==> src/rtl/mem_port_arbiter_if.sv <==
// Purpose : bundles the I-fetch, D-access and memory-side signals of the memory port arbiter.
// Latency : n/a (signal bundle only).
// Backpress: memory stalls via m_ready; requesters hold req until their one-cycle ack.
// Ports    : slave = arbiter view (requests and m_ready/m_rdata in; acks, rdata, m_* out);
//            master = environment view (directions reversed).
interface mem_port_arbiter_if #(
    parameter int SIZE = 32,
    parameter int AW   = 32
);
    logic            i_req;
    logic [AW-1:0]   i_addr;
    logic [SIZE-1:0] i_rdata;
    logic            i_ack;

    logic            d_req;
    logic            d_we;
    logic [AW-1:0]   d_addr;
    logic [SIZE-1:0] d_wdata;
    logic [SIZE-1:0] d_rdata;
    logic            d_ack;

    logic            err;

    logic            m_valid;
    logic            m_we;
    logic [AW-1:0]   m_addr;
    logic [SIZE-1:0] m_wdata;
    logic            m_ready;
    logic [SIZE-1:0] m_rdata;

    logic [1:0]      grant;
    logic            busy;

    modport slave (
        input  i_req, i_addr, d_req, d_we, d_addr, d_wdata, m_ready, m_rdata,
        output i_rdata, i_ack, d_rdata, d_ack, err,
               m_valid, m_we, m_addr, m_wdata, grant, busy
    );

    modport master (
        output i_req, i_addr, d_req, d_we, d_addr, d_wdata, m_ready, m_rdata,
        input  i_rdata, i_ack, d_rdata, d_ack, err,
               m_valid, m_we, m_addr, m_wdata, grant, busy
    );
endinterface

==> src/rtl/mem_port_arbiter.sv <==
// Purpose : shares one memory port between the I-fetch and D-access requesters (round-robin on conflict).
// Latency : request sampled at E0 (m_valid from E0); m_ready at E1 -> ack in the cycle after E1; IDLE again at E2.
// Backpress: m_valid held until m_ready; aborted with err after TIMEOUT WAIT edges without m_ready.
// Ports    : clk, rst (sync, active-high); bus = mem_port_arbiter_if.slave carrying
//            i_req/i_addr/i_rdata/i_ack, d_req/d_we/d_addr/d_wdata/d_rdata/d_ack, err,
//            m_valid/m_we/m_addr/m_wdata/m_ready/m_rdata, grant, busy. All outputs registered.
module mem_port_arbiter #(
    parameter int SIZE    = 32,
    parameter int AW      = 32,
    parameter int TIMEOUT = 15
) (
    input  logic              clk,
    input  logic              rst,
    mem_port_arbiter_if.slave bus
);

    typedef enum logic [1:0] {
        S_IDLE = 2'd0,
        S_WAIT = 2'd1,
        S_DONE = 2'd2
    } state_t;

    // Counter value at which a still-unanswered WAIT edge aborts the transaction.
    localparam logic [7:0] CNT_LAST = 8'(TIMEOUT - 1);

    state_t          state_q, state_d;
    logic            owner_q, owner_d;     // 1 = D owns the current transaction
    logic            last_q,  last_d;      // last conflict winner, 1 = D
    logic [7:0]      cnt_q,   cnt_d;
    logic            pick_d;

    logic            m_valid_q, m_valid_d;
    logic            m_we_q,    m_we_d;
    logic [AW-1:0]   m_addr_q,  m_addr_d;
    logic [SIZE-1:0] m_wdata_q, m_wdata_d;
    logic [1:0]      grant_q,   grant_d;
    logic            i_ack_q,   i_ack_d;
    logic            d_ack_q,   d_ack_d;
    logic            err_q,     err_d;
    logic [SIZE-1:0] i_rdata_q, i_rdata_d;
    logic [SIZE-1:0] d_rdata_q, d_rdata_d;
    logic            busy_q;

    always_ff @(posedge clk) begin
        if (rst) begin
            state_q   <= S_IDLE;
            owner_q   <= 1'b0;
            last_q    <= 1'b0;
            cnt_q     <= 8'd0;
            m_valid_q <= 1'b0;
            m_we_q    <= 1'b0;
            m_addr_q  <= '0;
            m_wdata_q <= '0;
            grant_q   <= 2'b00;
            i_ack_q   <= 1'b0;
            d_ack_q   <= 1'b0;
            err_q     <= 1'b0;
            i_rdata_q <= '0;
            d_rdata_q <= '0;
            busy_q    <= 1'b0;
        end else begin
            state_q   <= state_d;
            owner_q   <= owner_d;
            last_q    <= last_d;
            cnt_q     <= cnt_d;
            m_valid_q <= m_valid_d;
            m_we_q    <= m_we_d;
            m_addr_q  <= m_addr_d;
            m_wdata_q <= m_wdata_d;
            grant_q   <= grant_d;
            i_ack_q   <= i_ack_d;
            d_ack_q   <= d_ack_d;
            err_q     <= err_d;
            i_rdata_q <= i_rdata_d;
            d_rdata_q <= d_rdata_d;
            busy_q    <= (state_d != S_IDLE);
        end
    end

    always_comb begin
        state_d   = state_q;
        owner_d   = owner_q;
        last_d    = last_q;
        cnt_d     = cnt_q;
        m_valid_d = m_valid_q;
        m_we_d    = m_we_q;
        m_addr_d  = m_addr_q;
        m_wdata_d = m_wdata_q;
        grant_d   = grant_q;
        i_ack_d   = 1'b0;
        d_ack_d   = 1'b0;
        err_d     = 1'b0;
        i_rdata_d = i_rdata_q;
        d_rdata_d = d_rdata_q;

        // D wins when it is the only requester, or on a conflict when I won the last one.
        pick_d = bus.d_req & (~bus.i_req | ~last_q);

        case (state_q)
            S_IDLE: begin
                if (bus.i_req | bus.d_req) begin
                    if (bus.i_req & bus.d_req) begin
                        last_d = pick_d;
                    end
                    owner_d   = pick_d;
                    m_valid_d = 1'b1;
                    cnt_d     = 8'd0;
                    state_d   = S_WAIT;
                    if (pick_d) begin
                        m_we_d    = bus.d_we;
                        m_addr_d  = bus.d_addr;
                        m_wdata_d = bus.d_wdata;
                        grant_d   = 2'b10;
                    end else begin
                        m_we_d    = 1'b0;
                        m_addr_d  = bus.i_addr;
                        m_wdata_d = '0;
                        grant_d   = 2'b01;
                    end
                end
            end

            S_WAIT: begin
                // m_ready takes priority over the abort on the final counted edge.
                if (bus.m_ready) begin
                    m_valid_d = 1'b0;
                    grant_d   = 2'b00;
                    state_d   = S_DONE;
                    if (owner_q) begin
                        d_ack_d = 1'b1;
                        if (!m_we_q) begin
                            d_rdata_d = bus.m_rdata;
                        end
                    end else begin
                        i_ack_d   = 1'b1;
                        i_rdata_d = bus.m_rdata;
                    end
                end else if (cnt_q == CNT_LAST) begin
                    m_valid_d = 1'b0;
                    grant_d   = 2'b00;
                    state_d   = S_DONE;
                    err_d     = 1'b1;
                    if (owner_q) begin
                        d_ack_d = 1'b1;
                    end else begin
                        i_ack_d = 1'b1;
                    end
                end else begin
                    cnt_d = cnt_q + 8'd1;
                end
            end

            S_DONE: begin
                state_d = S_IDLE;
            end

            default: begin
                state_d = S_IDLE;
            end
        endcase
    end

    assign bus.m_valid = m_valid_q;
    assign bus.m_we    = m_we_q;
    assign bus.m_addr  = m_addr_q;
    assign bus.m_wdata = m_wdata_q;
    assign bus.grant   = grant_q;
    assign bus.i_ack   = i_ack_q;
    assign bus.d_ack   = d_ack_q;
    assign bus.err     = err_q;
    assign bus.i_rdata = i_rdata_q;
    assign bus.d_rdata = d_rdata_q;
    assign bus.busy    = busy_q;

endmodule

==> src/flat_wrapper.sv <==
// flat-port wrapper written by rule: the top's interface ports become plain ports
module mem_port_arbiter_flat 
#(
    parameter int SIZE    = 32,
    parameter int AW      = 32,
    parameter int TIMEOUT = 15
)
  (clk, rst, bus_i_req, bus_i_addr, bus_d_req, bus_d_we, bus_d_addr, bus_d_wdata, bus_m_ready, bus_m_rdata, bus_i_rdata, bus_i_ack, bus_d_rdata, bus_d_ack, bus_err, bus_m_valid, bus_m_we, bus_m_addr, bus_m_wdata, bus_grant, bus_busy);
  mem_port_arbiter_if #(.SIZE(SIZE), .AW(AW)) bus_i ();
  input  logic clk;
  input  logic rst;
  input wire logic [$bits(bus_i.i_req)-1:0] bus_i_req;
  input wire logic [$bits(bus_i.i_addr)-1:0] bus_i_addr;
  input wire logic [$bits(bus_i.d_req)-1:0] bus_d_req;
  input wire logic [$bits(bus_i.d_we)-1:0] bus_d_we;
  input wire logic [$bits(bus_i.d_addr)-1:0] bus_d_addr;
  input wire logic [$bits(bus_i.d_wdata)-1:0] bus_d_wdata;
  input wire logic [$bits(bus_i.m_ready)-1:0] bus_m_ready;
  input wire logic [$bits(bus_i.m_rdata)-1:0] bus_m_rdata;
  output wire logic [$bits(bus_i.i_rdata)-1:0] bus_i_rdata;
  output wire logic [$bits(bus_i.i_ack)-1:0] bus_i_ack;
  output wire logic [$bits(bus_i.d_rdata)-1:0] bus_d_rdata;
  output wire logic [$bits(bus_i.d_ack)-1:0] bus_d_ack;
  output wire logic [$bits(bus_i.err)-1:0] bus_err;
  output wire logic [$bits(bus_i.m_valid)-1:0] bus_m_valid;
  output wire logic [$bits(bus_i.m_we)-1:0] bus_m_we;
  output wire logic [$bits(bus_i.m_addr)-1:0] bus_m_addr;
  output wire logic [$bits(bus_i.m_wdata)-1:0] bus_m_wdata;
  output wire logic [$bits(bus_i.grant)-1:0] bus_grant;
  output wire logic [$bits(bus_i.busy)-1:0] bus_busy;
  assign bus_i.i_req = bus_i_req;
  assign bus_i.i_addr = bus_i_addr;
  assign bus_i.d_req = bus_d_req;
  assign bus_i.d_we = bus_d_we;
  assign bus_i.d_addr = bus_d_addr;
  assign bus_i.d_wdata = bus_d_wdata;
  assign bus_i.m_ready = bus_m_ready;
  assign bus_i.m_rdata = bus_m_rdata;
  assign bus_i_rdata = bus_i.i_rdata;
  assign bus_i_ack = bus_i.i_ack;
  assign bus_d_rdata = bus_i.d_rdata;
  assign bus_d_ack = bus_i.d_ack;
  assign bus_err = bus_i.err;
  assign bus_m_valid = bus_i.m_valid;
  assign bus_m_we = bus_i.m_we;
  assign bus_m_addr = bus_i.m_addr;
  assign bus_m_wdata = bus_i.m_wdata;
  assign bus_grant = bus_i.grant;
  assign bus_busy = bus_i.busy;
  mem_port_arbiter #(.SIZE(SIZE), .AW(AW), .TIMEOUT(TIMEOUT)) u_core (.clk(clk), .rst(rst), .bus(bus_i));
endmodule
==> config.mk <==
export PLATFORM = ihp-sg13g2
export DESIGN_NAME = mem_port_arbiter_flat
export DESIGN_NICKNAME = d
export VERILOG_FILES = /design/src/rtl/mem_port_arbiter_if.sv /design/src/rtl/mem_port_arbiter.sv /design/src/flat_wrapper.sv
export SDC_FILE = /design/constraint.sdc
export NUM_CORES = 1
export LEC_CHECK = 0
export BUFFER_PORTS_ARGS = -buffer_cell sg13g2_buf_2
export CAP_MARGIN = 20
export CORE_ASPECT_RATIO = 0.6
export CORE_MARGIN = 20
export CORE_UTILIZATION = 45
export CTS_CLUSTER_DIAMETER = 50
export DETAILED_ROUTE_END_ITERATION = 10
export PLACE_DENSITY = 0.77
export SETUP_SLACK_MARGIN = 0.2
export SLEW_MARGIN = 20
export SYNTH_ARGS = -nofsm -noshare
export SYNTH_HDL_FRONTEND = slang
export SYNTH_SLANG_ARGS = --single-unit
==> constraint.sdc <==
create_clock -name clk -period 0.95 [get_ports clk]
set_clock_uncertainty 0.05 [all_clocks]
set_input_delay 0.0475 -clock clk [delete_from_list [all_inputs] [get_ports clk]]
set_output_delay 0.0475 -clock clk [all_outputs]
set_load 0.1 [all_outputs]
==> ihp-sg13g2_excerpts/config.mk <==
# Excerpt of ihp-sg13g2/config.mk
# The design's config.mk overrides what is set with ?=.
export DONT_USE_CELLS += \
sg13g2_lgcp_1 \
sg13g2_sighold \
sg13g2_slgcp_1 \
sg13g2_dfrbp_2
export MIN_ROUTING_LAYER    ?= Metal2
export MAX_ROUTING_LAYER    ?= Metal5
==> ihp-sg13g2_excerpts/tech.lef <==
# Excerpt of ihp-sg13g2/lef/sg13g2_tech.lef
LAYER Metal1
  TYPE ROUTING ;
  DIRECTION HORIZONTAL ;
  PITCH 0.42 ;
  WIDTH 0.16 ;
END Metal1
LAYER Metal2
  TYPE ROUTING ;
  DIRECTION VERTICAL ;
  PITCH 0.48 ;
  WIDTH 0.20 ;
END Metal2
LAYER Metal3
  TYPE ROUTING ;
  DIRECTION HORIZONTAL ;
  PITCH 0.42 ;
  WIDTH 0.20 ;
END Metal3
LAYER Metal4
  TYPE ROUTING ;
  DIRECTION VERTICAL ;
  PITCH 0.48 ;
  WIDTH 0.20 ;
END Metal4
LAYER Metal5
  TYPE ROUTING ;
  DIRECTION HORIZONTAL ;
  PITCH 0.42 ;
  WIDTH 0.20 ;
END Metal5
# Excerpt of ihp-sg13g2/lef/sg13g2_stdcell.lef
SITE CoreSite
  CLASS CORE ;
  SIZE 0.48 BY 3.78 ;
END CoreSite
==> ihp-sg13g2_excerpts/setRC.tcl <==
# Excerpt of ihp-sg13g2/setRC.tcl
# kohm/um and pF/um, for estimates until the routed wires are extracted.
set_layer_rc -layer Metal2 -resistance 2.53519E-03 -capacitance 1.69121E-04
set_layer_rc -layer Metal3 -resistance 1.54329E-03 -capacitance 1.82832E-04
set_layer_rc -layer Metal4 -resistance 6.31424E-04 -capacitance 1.66454E-04
set_layer_rc -layer Metal5 -resistance 6.84051E-04 -capacitance 8.57431E-05
set_wire_rc -signal -resistance 2.07259E-03 -capacitance 1.73072E-04
set_wire_rc -clock -resistance 2.48603E-03 -capacitance 1.44812E-04
==> ihp-sg13g2_excerpts/cells.lib <==
/* Parts of the Liberty data used for synthesis and timing (excerpt, values as in the source). It
   holds, for a selection of cell families, the type with the most total area after synthesis of the
   first run. Some cells of the worst setup path after synthesis of the first run are included.
   Delay tables are given for some arcs of that path, cut to the rows and columns near its slews and
   loads. Other cells, attributes and tables are omitted. */
/* ihp-sg13g2/lib/sg13g2_stdcell_typ_1p20V_25C.lib */
library (sg13g2_stdcell_typ_1p20V_25C) {
  delay_model : table_lookup;
  capacitive_load_unit (1,pf);
  leakage_power_unit : "1pW";
  time_unit : "1ns";
  voltage_unit : "1V";
  input_threshold_pct_fall : 50;
  input_threshold_pct_rise : 50;
  nom_temperature : 25;
  nom_voltage : 1.2;
  output_threshold_pct_fall : 50;
  output_threshold_pct_rise : 50;
  slew_lower_threshold_pct_fall : 20;
  slew_lower_threshold_pct_rise : 20;
  slew_upper_threshold_pct_fall : 80;
  slew_upper_threshold_pct_rise : 80;
  operating_conditions (sg13g2_stdcell_typ_1p20V_25C) {
    process : 1;
    temperature : 25;
    voltage : 1.2;
  }
  lu_table_template (TIMING_DELAY_7x7ds1) {
    variable_1 : input_net_transition;
    variable_2 : total_output_net_capacitance;
  }
  cell (sg13g2_a21oi_2) {
    area : 14.5152;
    pin (Y) {
      direction : "output";
      function : "!((A1*A2)+B1)";
      max_capacitance : 0.6;
      timing () {
        related_pin : "A2";
        timing_sense : negative_unate;
        timing_type : combinational;
        cell_rise (TIMING_DELAY_7x7ds1) {
          index_1 ("0.0966, 0.174, 0.3294");
          index_2 ("0.001, 0.0468");
          values ( \
            "0.0785486, 0.218856", \
            "0.0945351, 0.246691", \
            "0.115043, 0.29586" \
          );
        }
      }
    }
    pin (A1) {
      direction : "input";
      capacitance : 0.00581304;
    }
    pin (A2) {
      direction : "input";
      capacitance : 0.00608028;
    }
    pin (B1) {
      direction : "input";
      capacitance : 0.00564011;
    }
  }
  cell (sg13g2_a22oi_1) {
    area : 10.8486;
    cell_leakage_power : 138.865;
    pin (Y) {
      direction : "output";
      function : "!((A1*A2)+(B1*B2))";
      max_capacitance : 0.3;
    }
    pin (A1) {
      direction : "input";
      capacitance : 0.00310361;
    }
    pin (A2) {
      direction : "input";
      capacitance : 0.00309569;
    }
    pin (B1) {
      direction : "input";
      capacitance : 0.00303787;
    }
    pin (B2) {
      direction : "input";
      capacitance : 0.00301539;
    }
  }
  cell (sg13g2_buf_2) {
    area : 9.072;
    pin (X) {
      direction : "output";
      function : "A";
      max_capacitance : 0.6;
      timing () {
        related_pin : "A";
        timing_sense : positive_unate;
        timing_type : combinational;
        cell_rise (TIMING_DELAY_7x7ds1) {
          index_1 ("0.0186, 0.0966, 0.174");
          index_2 ("0.001, 0.0468");
          values ( \
            "0.0560683, 0.126202", \
            "0.0935084, 0.164723", \
            "0.117733, 0.190429" \
          );
        }
      }
    }
    pin (A) {
      direction : "input";
      capacitance : 0.00261926;
    }
  }
  cell (sg13g2_buf_4) {
    area : 14.5152;
    pin (X) {
      direction : "output";
      function : "A";
      max_capacitance : 1.2;
      timing () {
        related_pin : "A";
        timing_sense : positive_unate;
        timing_type : combinational;
        cell_rise (TIMING_DELAY_7x7ds1) {
          index_1 ("0.0186, 0.0966, 0.174");
          index_2 ("0.001, 0.0936, 0.156");
          values ( \
            "0.0708627, 0.146472, 0.190494", \
            "0.112562, 0.189354, 0.233147", \
            "0.142069, 0.221334, 0.264958" \
          );
        }
      }
    }
    pin (A) {
      direction : "input";
      capacitance : 0.00370215;
    }
  }
  cell (sg13g2_dfrbpq_1) {
    area : 48.9888;
    cell_leakage_power : 510.516;
    pin (Q) {
      direction : "output";
      function : "IQ";
      max_capacitance : 0.3;
      timing () {
        related_pin : "CLK";
        timing_sense : non_unate;
        timing_type : rising_edge;
        cell_rise (TIMING_DELAY_7x7ds1) {
          index_1 ("0.0186, 0.0966");
          index_2 ("0.108, 0.18");
          values ( \
            "0.456284, 0.655461", \
            "0.494267, 0.693571" \
          );
        }
      }
    }
    pin (CLK) {
      direction : "input";
      capacitance : 0.00276968;
    }
    pin (D) {
      direction : "input";
      capacitance : 0.00141962;
    }
    pin (RESET_B) {
      direction : "input";
      capacitance : 0.00508666;
    }
    ff (IQ,IQN) {
      clear : "RESET_B'";
      clocked_on : "CLK";
      next_state : "D";
    }
  }
  cell (sg13g2_nand2_1) {
    area : 7.2576;
    cell_leakage_power : 81.2456;
    pin (Y) {
      direction : "output";
      function : "!(A*B)";
      max_capacitance : 0.3;
      timing () {
        related_pin : "B";
        timing_sense : negative_unate;
        timing_type : combinational;
        cell_fall (TIMING_DELAY_7x7ds1) {
          index_1 ("0.0186, 0.0966");
          index_2 ("0.001, 0.0234");
          values ( \
            "0.0350609, 0.128175", \
            "0.0596944, 0.16506" \
          );
        }
      }
    }
    pin (A) {
      direction : "input";
      capacitance : 0.00288593;
    }
    pin (B) {
      direction : "input";
      capacitance : 0.00297812;
    }
  }
  cell (sg13g2_or3_2) {
    area : 14.5152;
    pin (X) {
      direction : "output";
      function : "(A+B+C)";
      max_capacitance : 0.6;
      timing () {
        related_pin : "B";
        timing_sense : positive_unate;
        timing_type : combinational;
        cell_rise (TIMING_DELAY_7x7ds1) {
          index_1 ("0.3294, 0.6408, 1.263");
          index_2 ("0.001, 0.0468, 0.078");
          values ( \
            "0.187132, 0.267618, 0.311105", \
            "0.249438, 0.33874, 0.382047", \
            "0.33522, 0.441867, 0.484346" \
          );
        }
      }
    }
    pin (A) {
      direction : "input";
      capacitance : 0.00258569;
    }
    pin (B) {
      direction : "input";
      capacitance : 0.00252154;
    }
    pin (C) {
      direction : "input";
      capacitance : 0.00239671;
    }
  }
}
Cells and area after synthesis of the first run, for the excerpt's cell types

Cells by type:

| library cell                  | number | area (µm²) |
|---|---|---|
| dfrbpq_1                      | 148    | 7250.3 |
| nand2_1                       | 135    | 979.8 |
| a22oi_1                       | 66     | 716.0 |
| a21oi_2                       | 31     | 450.0 |
| buf_2                         | 14     | 127.0 |
| buf_4                         | 8      | 116.1 |
| or3_2                         | 1      | 14.5 |
| types not in the excerpt (28) | 238    | 2356.9 |
| all cells                     | 641    | 12010.6 |

Cell delays on the worst setup path before layout of the first run

OpenSTA, ideal clock, no wires.

Path type: reg2reg
Clock arrival at the launching flip-flop: 0.0000 ns

Arc by arc:

| library cell | pins     | edge in and out | input slew (ns) | fanout | load capacitance (pF) | cell delay (ns) |
|---|---|---|---|---|---|---|
| dfrbpq_1     | CLK to Q | rise to rise    | 0.0000          | 4      | 0.1114                | 0.4566 |
| or3_2        | B to X   | rise to rise    | 0.4559          | 1      | 0.0027                | 0.2155 |
| buf_2        | A to X   | rise to rise    | 0.0383          | 5      | 0.0178                | 0.0913 |
| buf_4        | A to X   | rise to rise    | 0.0482          | 10     | 0.0310                | 0.1113 |
| nand2_1      | B to Y   | rise to fall    | 0.0485          | 1      | 0.0060                | 0.0663 |
| a21oi_2      | A2 to Y  | fall to rise    | 0.1072          | 1      | 0.0014                | 0.0820 |

Data arrival time: 1.0230 ns
Required time: 0.7717 ns
Slack: -0.2512 ns

==> results.py, run 1 <==
metrics = {
    "placement": {
        "port-buffer-count": 269,
        "pre_cts_slack_ns": -0.141,
        "dp_hpwl_um": 25300,
        "gp_congestion": 0.581,
    },
    "clocking": {
        "ctsResizeCount": 630,
        "root_buffer": "buf_8",
        "cts.path.max_buffers": 3,
        "htree_num_levels": 5,
        "clkSinkCount": 148,
        "cts_setup_buffers": 112,
        "postCtsHoldBufs": 134,
        "cts_buffers": 49,
    },
    "floorplanning": {
        "chipHeight_um": 167,
        "rows": 32,
        "fp.dieW_um": 251,
        "ios": 270,
        "initial_utilization": 0.471,
    },
    "synth": {
        "synth_comb_area_leader": "simple AND/OR/NAND/NOR gates",
        "synth_xor_area_frac": 0.00483,
        "synth_ff_type": "dfrbpq_1",
        "post_synth_and_or_nand_nor_area_fraction": 0.158,
        "synthMuxAreaShare": 0.00302,
        "yosys.area.top_type": "dfrbpq_1",
        "yosys_warnings": 1,
        "synth.distinct_cells": 35,
        "synth_seq_cells": 148,
        "syn_avg_cell_area_um2": 18.7,
        "seq_area_frac_synth": 0.604,
        "postSynthCellCount": 641,
        "netlist_area_mm2": 0.0120,
        "netlist_top_cells_area": "dfrbpq_1, nand2_1, a22oi_1, a21oi_1, a21oi_2",
        "synth.top_cells.by_count": "dfrbpq_1, nand2_1, a22oi_1",
        "netlist.area_leader.share": 0.604,
        "synth_compound_area_frac": 0.156,
        "yosysMostFrequentCell": "dfrbpq_1",
    },
    "outcome": {
        "stop_stage": "4_1_cts",
        "outcome": "stopped before the end",
        "stop_error": "[ERROR DPL-0038] Utilization greater than 100%, impossible to legalize",
    },
}
## cells by family after synthesis
| group | Yosys count |
|---|---|
| buffers and inverters | 88 |
| AND/OR/NAND/NOR | 224 |
| multiplexers | 2 |
| AO/OA/AOI/OAI | 174 |
| other | 1 |
| flip-flops | 148 |
| XOR/XNOR | 4 |
## metrics by stage
| step | util | cell area (µm²) | cells | setup TNS (ns) |
|---|---|---|---|---|
| 2_1_floorplan | - | 13600 | 788 | -1.76 |
| 3_3_place_gp | 0.648 | 16500 | 1129 | -8.56 |
| 3_5_place_dp | 0.648 | 16500 | 1129 | -9.15 |
==> run 2: changes to the inputs <==
--- a/config.mk
+++ b/config.mk
@@ -7,13 +7,10 @@
 export LEC_CHECK = 0
 export BUFFER_PORTS_ARGS = -buffer_cell sg13g2_buf_2
 export CAP_MARGIN = 20
-export CORE_ASPECT_RATIO = 0.6
 export CORE_MARGIN = 20
-export CORE_UTILIZATION = 45
-export CTS_CLUSTER_DIAMETER = 50
+export CORE_UTILIZATION = 30
 export DETAILED_ROUTE_END_ITERATION = 10
-export PLACE_DENSITY = 0.77
-export SETUP_SLACK_MARGIN = 0.2
+export PLACE_DENSITY_LB_ADDON = 0.15
 export SLEW_MARGIN = 20
 export SYNTH_ARGS = -nofsm -noshare
 export SYNTH_HDL_FRONTEND = slang
==> constraint.sdc (replaced) <==
create_clock -name clk -period 1.23 [get_ports clk]
set_clock_uncertainty 0.05 [all_clocks]
set_input_delay 0.0615 -clock clk [delete_from_list [all_inputs] [get_ports clk]]
set_output_delay 0.0615 -clock clk [all_outputs]
set_load 0.1 [all_outputs]
==> results.py, run 2 <==
metrics = {
    "synth": {
        "synth_seq_cells": 148,
        "seq_area_frac_synth": 0.604,
        "yosys.area.top_type": "dfrbpq_1",
        "synth_compound_area_frac": 0.156,
        "syn_avg_cell_area_um2": 18.7,
        "synth.top_cells.by_count": "dfrbpq_1, nand2_1, a22oi_1",
        "yosysMostFrequentCell": "dfrbpq_1",
        "synth_xor_area_frac": 0.00483,
        "yosys_warnings": 1,
        "synth.distinct_cells": 35,
        "synth_ff_type": "dfrbpq_1",
        "post_synth_and_or_nand_nor_area_fraction": 0.158,
        "netlist_area_mm2": 0.0120,
        "synthMuxAreaShare": 0.00302,
        "postSynthCellCount": 641,
        "synth_comb_area_leader": "simple AND/OR/NAND/NOR gates",
        "netlist_top_cells_area": "dfrbpq_1, nand2_1, a22oi_1, a21oi_1, a21oi_2",
        "netlist.area_leader.share": 0.604,
    },
    "job": {
        "drv_cap": 0,
    },
    "floorplanning": {
        "num_tap_cells": 0,
        "ios": 270,
        "fp.dieW_um": 240,
        "chipHeight_um": 240,
        "core-area_mm2": 0.0392,
        "dieArea_mm2": 0.0577,
        "rows": 52,
        "initial_utilization": 0.306,
    },
    "sta": {
        "post-route-period-util": 0.925,
        "hold-worst-slack_ns": 0.189,
        "drv_fanout": 1,
        "finalWorstSetupSlack_ns": 0.0924,
        "slew_violations": 0,
        "hold_viol_final": 0,
        "maxSlewHeadroom": 0.904,
        "rsz0062_at_grt": "false",
        "tightest_slew_ns": 0.241,
        "min_period_ns": 1.14,
        "fmax_mhz": 879,
        "setup_viol": 0,
    },
    "routing": {
        "wirelength_um": 33300,
        "drt-wirelength-per-cell_um": 25.9,
        "first_iter_violations": 232,
        "drt-pass1-iter-count": 4,
        "vias": 6218,
        "drtAntennaViolNets": 0,
        "drc": 0,
        "viasPerCell": 4.84,
    },
    "hold_path": {
        "min_path_type": "in2reg",
        "hold_depth": 4,
        "holdPathEnd": "u_core.bus.m_addr[11]",
        "min-delay-start": "bus_i_addr[11]",
    },
    "setup_path": {
        "r2r-start": "u_core.state_q[1]",
        "regToRegSetupSlack_ns": 0.09,
        "rr_endpoint": "u_core.bus.d_rdata[25]",
        "critPathMaxFanout": 7,
        "worstPathArrival_ns": 1.33,
        "cp-start-kind": "register",
        "r2r_cells": 7,
        "end_kind": "register",
        "cp.required_ns": 1.42,
        "crit_type": "reg2reg",
    },
    "placement": {
        "gp_congestion": 0.584,
        "port-buffer-count": 269,
        "pre_cts_slack_ns": -0.0181,
        "dp.cells": 1081,
        "place_area_mm2": 0.0156,
        "dp_hpwl_um": 24400,
    },
    "final_layout": {
        "fillCellCount": 2257,
        "postLayoutCoreUtil": 0.496,
        "final_cell_mix": "buf_2, tiehi, dfrbpq_1",
        "drive_above_1_share": 0.334,
        "final_nets": 1408,
        "final_common_cell": "buf_2",
        "fin_area_mm2": 0.0195,
        "syn_to_final_growth_pct": 62.1,
        "n_antenna_cell": 0,
        "fin_cells": 1284,
    },
    "outcome": {
        "outcome": "complete, but fails checks",
        "violations": "fanout limit",
    },
    "clocking": {
        "htree_num_levels": 5,
        "cts.clk_slew.worst_paths_ns": 0.03,
        "cts_buffers": 49,
        "cts.path.max_buffers": 3,
        "clock_latency_ns": 0.36,
        "cts_tree": "done",
        "root_buffer": "buf_8",
        "clkSinkCount": 148,
    },
    "global_routing": {
        "grt_max_degree": 17,
        "grt_usage": 0.0740,
        "gr-total-overflow": 0,
        "grt_pass1_wl_um": 49000,
        "antenna_found_initial": 0,
        "grt_pass1_vias": 6782,
    },
    "power_and_ir_drop": {
        "power_frac_seq": 0.475,
        "powerDensity_mw_per_mm2": 749,
        "power.share.switching": 0.218,
        "peakVddDrop_uv": 18400,
        "power.internal_w": 0.0114,
        "clock_power_share": 0.384,
        "power_switching_w": 0.00318,
        "leakage_nw": 1390,
        "p_comb_frac": 0.141,
    },
}
-- run 2: layer usage --
metal   GRT usage  share of wire  wire length (µm)  up-vias
Metal4   0.000602         0.0061               202        0
Metal1          -              -                 -     3413
Metal2      0.175           0.52             17500     2777
Metal5          0              0                 0        -
Metal3      0.125           0.47             15600       28
-- run 2: through the flow --
stage          power (W)  setup TNS [ns]
2_1_floorplan    0.00823               0
3_5_place_dp     0.00874         -0.0854
4_1_cts           0.0147               0
5_1_grt           0.0151               0
6_report          0.0146               0
3_3_place_gp     0.00873               0
-- run 2: worst max path at each step --
stage,cells past startpoint,startpoint,to
after global routing,7,u_core.state_q[1],u_core.bus.d_rdata[25]
final,7,u_core.state_q[1],u_core.bus.d_rdata[25]
after CTS,5,u_core.state_q[1],u_core.bus.m_addr[20]
after floorplan,5,u_core.bus.m_we,u_core.bus.d_rdata[10]
after global placement,5,u_core.state_q[1],u_core.bus.m_addr[20]
after detailed placement,5,u_core.state_q[1],u_core.bus.d_rdata[22]
-- run 2: power groups by stage --
stage | combinational, W | sequential (W) | clock, W
3_3_place_gp | 0.00176 | 0.00697 | 0
6_report | 0.00206 | 0.00693 | 0.00561
3_5_place_dp | 0.00176 | 0.00698 | 0
2_1_floorplan | 0.000475 | 0.00776 | 0
4_1_cts | 0.00203 | 0.00693 | 0.00572
5_1_grt | 0.00218 | 0.00694 | 0.00594
-- run 2: worst max-delay path, stage by stage (launching register included) --
cell	delay [ns]
dfrbpq_2	0.20
nand3b_1	0.15
buf_4	0.12
nor3_2	0.12
buf_8	0.12
buf_4	0.13
nand2_2	0.06
a21oi_2	0.06
-- run 2: repair_timing --
action / in CTS / in global routing
gates resized for setup: 0 / 16
setup buffers: 2 / 7
hold buffers: 133 / 0
setup endpoints to repair: 7 / 81
endpoints found under the hold margin: 141 / 0
pin swaps: 1 / 4
-- run 2: logic make-up after synthesis --
logic type,count (synthesis)
compound gates,174
xor+xnor,4
buf+inv,88
flops,148
mux,2
other cells,1
simple gates,224
-- run 2: layout make-up --
class,count,area (µm²),area share
sequential,148,7250,0.372
timing repair buffer,485,5500,0.282
clock inverter,12,65.3,0.00335
clock buffer,49,1500,0.0772
inverter,38,207,0.0106
tie,148,1070,0.0551
multi-input combinational,404,3870,0.199
Power figures use the tool's default switching activity.
==> run 3: changes to the inputs <==
--- a/config.mk
+++ b/config.mk
@@ -7,6 +7,7 @@
 export LEC_CHECK = 0
 export BUFFER_PORTS_ARGS = -buffer_cell sg13g2_buf_2
 export CAP_MARGIN = 20
+export CORE_ASPECT_RATIO = 1.5
 export CORE_MARGIN = 20
 export CORE_UTILIZATION = 30
 export DETAILED_ROUTE_END_ITERATION = 10
==> results.py, run 3 (synthesis gave the netlist of run 2 again) <==
metrics = {
    "clocking": {
        "htree_num_levels": 5,
        "cts_buffers": 49,
        "cts.clk_slew.worst_paths_ns": 0.03,
        "cts.path.max_buffers": 3,
        "clock_latency_ns": 0.37,
        "cts_tree": "done",
        "root_buffer": "buf_8",
        "clkSinkCount": 148,
    },
    "routing": {
        "vias": 6283,
        "drt-pass1-iter-count": 4,
        "drt-wirelength-per-cell_um": 25.1,
        "drc": 0,
        "first_iter_violations": 238,
        "wirelength_um": 32200,
        "viasPerCell": 4.89,
        "drtAntennaViolNets": 0,
    },
    "final_layout": {
        "fillCellCount": 2294,
        "fin_area_mm2": 0.0194,
        "final_cell_mix": "buf_2, tiehi, dfrbpq_1",
        "seq_area_mm2": 0.00725,
        "syn_to_final_growth_pct": 61.7,
        "postLayoutCoreUtil": 0.492,
        "drive_above_1_share": 0.332,
        "final_common_cell": "buf_2",
        "final_nets": 1409,
        "n_antenna_cell": 0,
        "multi_input_area_mm2": 0.00388,
    },
    "power_and_ir_drop": {
        "powerDensity_mw_per_mm2": 749,
        "leakage_nw": 1400,
        "peakVddDrop_uv": 17500,
    },
    "setup_path": {
        "crit_type": "reg2reg",
        "max_stage_delay_ns": 0.40,
        "crit_chain": "nor2_2, nand3_1, dlygate4sd3_1, xor2_1, nor2_1",
        "end_kind": "register",
        "rr_endpoint": "u_core.last_q",
        "cp-start-kind": "register",
        "critical_path_buf_inv_count": 1,
        "r2r-start": "u_core.state_q[0]",
        "worstPathArrival_ns": 1.37,
        "r2r_cells": 5,
        "critPathMaxFanout": 7,
        "cp_top_family": "buffers and inverters",
        "cp.required_ns": 1.43,
        "startpoint": "u_core.state_q[0]",
        "crit_slowest_cell": "dlygate4sd3_1",
        "regToRegSetupSlack_ns": 0.06,
    },
    "floorplanning": {
        "num_tap_cells": 0,
        "initial_utilization": 0.304,
        "chipHeight_um": 285,
        "core-area_mm2": 0.0395,
        "ios": 270,
        "fp.dieW_um": 203,
        "dieArea_mm2": 0.0580,
        "rows": 64,
    },
    "global_routing": {
        "busiest_layer": "Metal2",
        "antenna_found_initial": 0,
        "grtUsagemetal4": 0.00168,
        "grt_pass1_wl_um": 48700,
        "grt_pass1_vias": 6890,
        "use_metal2": 0.190,
        "grt_use_metal3": 0.114,
        "gr-total-overflow": 0,
        "grt_max_degree": 17,
        "grt_usage": 0.0743,
    },
    "outcome": {
        "violations": "fanout limit",
        "outcome": "complete, but fails checks",
    },
    "placement": {
        "place_area_mm2": 0.0156,
        "dp_hpwl_um": 24600,
        "port-buffer-count": 269,
        "gp_congestion": 0.559,
        "pre_cts_slack_ns": -0.00307,
    },
    "hold_path": {
        "hold_depth": 5,
        "min_path_type": "in2reg",
        "holdPathEnd": "u_core.cnt_q[3]",
        "min-delay-start": "bus_m_ready",
    },
    "sta": {
        "post-route-period-util": 0.951,
        "tightest_slew_ns": 0.238,
        "finalWorstSetupSlack_ns": 0.0607,
        "setup_viol": 0,
        "hold-worst-slack_ns": 0.0400,
        "slew_violations": 0,
        "fmax_mhz": 855,
        "drv_fanout": 1,
        "min_period_ns": 1.17,
        "maxSlewHeadroom": 0.905,
        "hold_viol_final": 0,
    },
    "job": {
        "drv_cap": 0,
    },
}
==> run 3: changes by cell type in the layout (fill, tap and decap cells not counted), sizes merged <==
cell / before / now
buf: 401 / 403
dlygate4sd3: 133 / 132
==> run 3: report_power, final <==
part	total (W)	internal, W	switching [W]
sequential	0.00693	0.00684	0.0000837
combinational	0.00203	0.000687	0.00135
clock	0.00560	0.00388	0.00171
total	0.0146	0.0114	0.00314
==> run 3: worst max path at each step <==
| stage | slack (ns) | end | cells past startpoint |
|---|---|---|---|
| floorplan | 0.03 | u_core.bus.d_rdata[10] | 5 |
| global placement | 0.02 | u_core.bus.m_wdata[27] | 6 |
| detailed placement | -0.003 | u_core.bus.m_wdata[3] | 6 |
| CTS | 0.006 | u_core.bus.m_wdata[3] | 6 |
| global route | -0.0009 | u_core.bus.i_ack | 4 |
| finish | 0.06 | u_core.last_q | 5 |
==> run 3: per-layer routing <==
metal   vias up  routed length (µm)
Metal5        -                   0
Metal2     2796               17800
Metal4        0                 656
Metal1     3425                   -
Metal3       62               13800
==> run 3: worst reg2reg max path: stages, from the launching register on <==
cell and delay [ns]:
dfrbpq_2 0.20, nor2_2 0.14, nand3_1 0.11, dlygate4sd3_1 0.40, xor2_1 0.10, nor2_1 0.05
==> run 3: final cells by class <==
cell class              instances  share of cell area
multi-input cells             404               0.200
repair buffers                486               0.280
clock buffers                  49              0.0774
tie cells                     148              0.0553
clock inverters                12             0.00336
flip-flops and latches        148               0.373
inverters                      38              0.0106
==> run 3: metrics by stage <==
step,TNS [ns],std cells,power [W]
floorplan,0,788,0.00823
global placement,0,1086,0.00873
detailed placement,-0.00381,1087,0.00874
CTS,0,1280,0.0147
global route,-0.00161,1285,0.0151
finish,0,1285,0.0146
==> run 3: repair_timing <==
item,4_1_cts,5_1_grt
hold buffers,132,0
setup buffers,0,5
endpoints found under the setup margin,0,60
gates resized for setup,0,11
endpoints found under the hold margin,136,0
==> run 4: changes to the inputs <==
--- a/config.mk
+++ b/config.mk
@@ -12,6 +12,7 @@
 export CORE_UTILIZATION = 30
 export DETAILED_ROUTE_END_ITERATION = 10
 export PLACE_DENSITY_LB_ADDON = 0.15
+export REMOVE_ABC_BUFFERS = 1
 export SLEW_MARGIN = 20
 export SYNTH_ARGS = -nofsm -noshare
 export SYNTH_HDL_FRONTEND = slang
==> results.py, run 4 (synthesis gave the netlist of run 2 again) <==
metrics = {
    "sta": {
        "slew_violations": 0,
        "min_period_ns": 1.14,
        "rsz0062_at_grt": "false",
        "drv_fanout": 1,
        "setup_viol": 0,
        "post-route-period-util": 0.931,
        "tightest_slew_ns": 0.246,
        "fmax_mhz": 874,
        "setup_tns_ns": 0,
        "maxSlewHeadroom": 0.902,
        "hold_viol_final": 0,
    },
    "power_and_ir_drop": {
        "power_switching_w": 0.00319,
        "leakage_nw": 1390,
        "power_frac_seq": 0.474,
        "power.internal_w": 0.0114,
        "powerDensity_mw_per_mm2": 747,
        "finalPower_w": 0.0146,
        "peakVddDrop_uv": 31200,
        "clock_power_share": 0.384,
        "p_comb_frac": 0.142,
        "power.share.switching": 0.218,
    },
    "routing": {
        "wirelength_um": 34300,
        "drtAntennaViolNets": 0,
        "drt-wirelength-per-cell_um": 26.6,
        "vias": 6370,
        "drc": 0,
        "first_iter_violations": 292,
        "drt-pass1-iter-count": 4,
        "viasPerCell": 4.94,
    },
    "setup_path": {
        "regToRegSetupSlack_ns": 0.09,
        "cp-start-kind": "register",
        "worstPathArrival_ns": 1.32,
        "crit_chain": "nor2b_1, and4_1, o21ai_1, buf_4, nor3_1",
        "cp_top_family": "simple AND/OR/NAND/NOR gates",
        "max_stage_delay_ns": 0.25,
        "end_kind": "register",
        "critical_path_buf_inv_count": 1,
        "critPathMaxFanout": 5,
        "crit_type": "reg2reg",
        "crit_slowest_cell": "and4_1",
        "cp.required_ns": 1.40,
    },
    "global_routing": {
        "grt_pass1_vias": 6780,
        "antenna_found_initial": 0,
        "grt_max_degree": 17,
        "grt_usage": 0.0781,
        "grt_pass1_wl_um": 50300,
        "gr-total-overflow": 0,
    },
    "placement": {
        "dp_hpwl_um": 25900,
        "port-buffer-count": 269,
        "gp_congestion": 0.587,
        "dp.cells": 1093,
    },
    "clocking": {
        "htree_num_levels": 5,
        "cts_tree": "done",
        "cts.clk_slew.worst_paths_ns": 0.03,
        "cts.path.max_buffers": 3,
        "clkSinkCount": 148,
        "clock_latency_ns": 0.37,
        "root_buffer": "buf_8",
        "cts_buffers": 49,
    },
    "floorplanning": {
        "initial_utilization": 0.304,
        "dieArea_mm2": 0.0580,
        "num_tap_cells": 0,
        "core-area_mm2": 0.0395,
        "ios": 270,
        "fp.dieW_um": 203,
        "rows": 64,
        "chipHeight_um": 285,
    },
    "final_layout": {
        "final_common_cell": "buf_2",
        "final_cell_mix": "buf_2, dfrbpq_1, tiehi",
        "drive_above_1_share": 0.335,
        "postLayoutCoreUtil": 0.495,
        "final_nets": 1414,
        "fin_cells": 1290,
        "n_antenna_cell": 0,
        "fillCellCount": 2299,
        "syn_to_final_growth_pct": 62.8,
    },
    "job": {
        "drv_cap": 0,
    },
    "hold_path": {
        "min_path_type": "in2reg",
    },
    "outcome": {
        "violations": "fanout limit",
        "outcome": "complete, but fails checks",
    },
}
==> run 4: per-layer routing <==
layer,vias to the layer above,GRT usage,wire (µm)
Metal5,-,0,0
Metal1,3431,-,-
Metal2,2853,0.205,19300
Metal4,0,0.000914,498
Metal3,86,0.117,14500
==> run 4: final timing paths <==
check,startpoint,cells past startpoint,to
max,u_core.cnt_q[3],5,u_core.bus.d_ack
min,bus_d_wdata[29],4,u_core.bus.m_wdata[29]
max reg2reg,u_core.cnt_q[3],5,u_core.bus.d_ack
min reg2reg,u_core.bus.m_addr[23],2,u_core.bus.m_addr[23]
==> run 4: layout make-up <==
class                      instances  area, µm²  share of cell area
timing repair buffer             491       5580               0.286
clock inverter                    12       65.3             0.00334
tie                              148       1070              0.0549
inverter                          38        207              0.0106
multi-input combinational        404       3870               0.198
clock buffer                      49       1500              0.0769
sequential                       148       7250               0.371
==> run 4: repair_timing <==
action                                  in CTS  in global routing
setup buffers                                1                  2
hold buffers                               133                  0
endpoints found under the hold margin      138                  0
cloned                                       0                  0
endpoints found under the setup margin       1                 32
resized for setup                            0                  8
pin swaps                                    0                  2
==> run 4: power by group through the flow <==
| stage | registers [W] | logic (W) | clock network, W |
|---|---|---|---|
| floorplan | 0.00776 | 0.000339 | 0 |
| global placement | 0.00698 | 0.00180 | 0 |
| detailed placement | 0.00698 | 0.00180 | 0 |
| CTS | 0.00693 | 0.00207 | 0.00571 |
| global route | 0.00694 | 0.00220 | 0.00595 |
| finish | 0.00693 | 0.00208 | 0.00561 |
==> run 4: worst min-delay path: cells and delay by family <==
| kind | cells | cell delay, ns |
|---|---|---|
| compound gates | 1 | 0.05 |
| buf+inv | 3 | 0.44 |
==> run 4: through the flow <==
step           area (µm²)  hold WS (ns)  setup WS (ns)
2_1_floorplan       12400        0.0614         -0.586
3_3_place_gp        15800         0.186         0.0355
3_5_place_dp        15800         0.188         0.0262
4_1_cts             19500         0.152         0.0219
5_1_grt             19600         0.148        0.00653
6_report            19600         0.184         0.0855
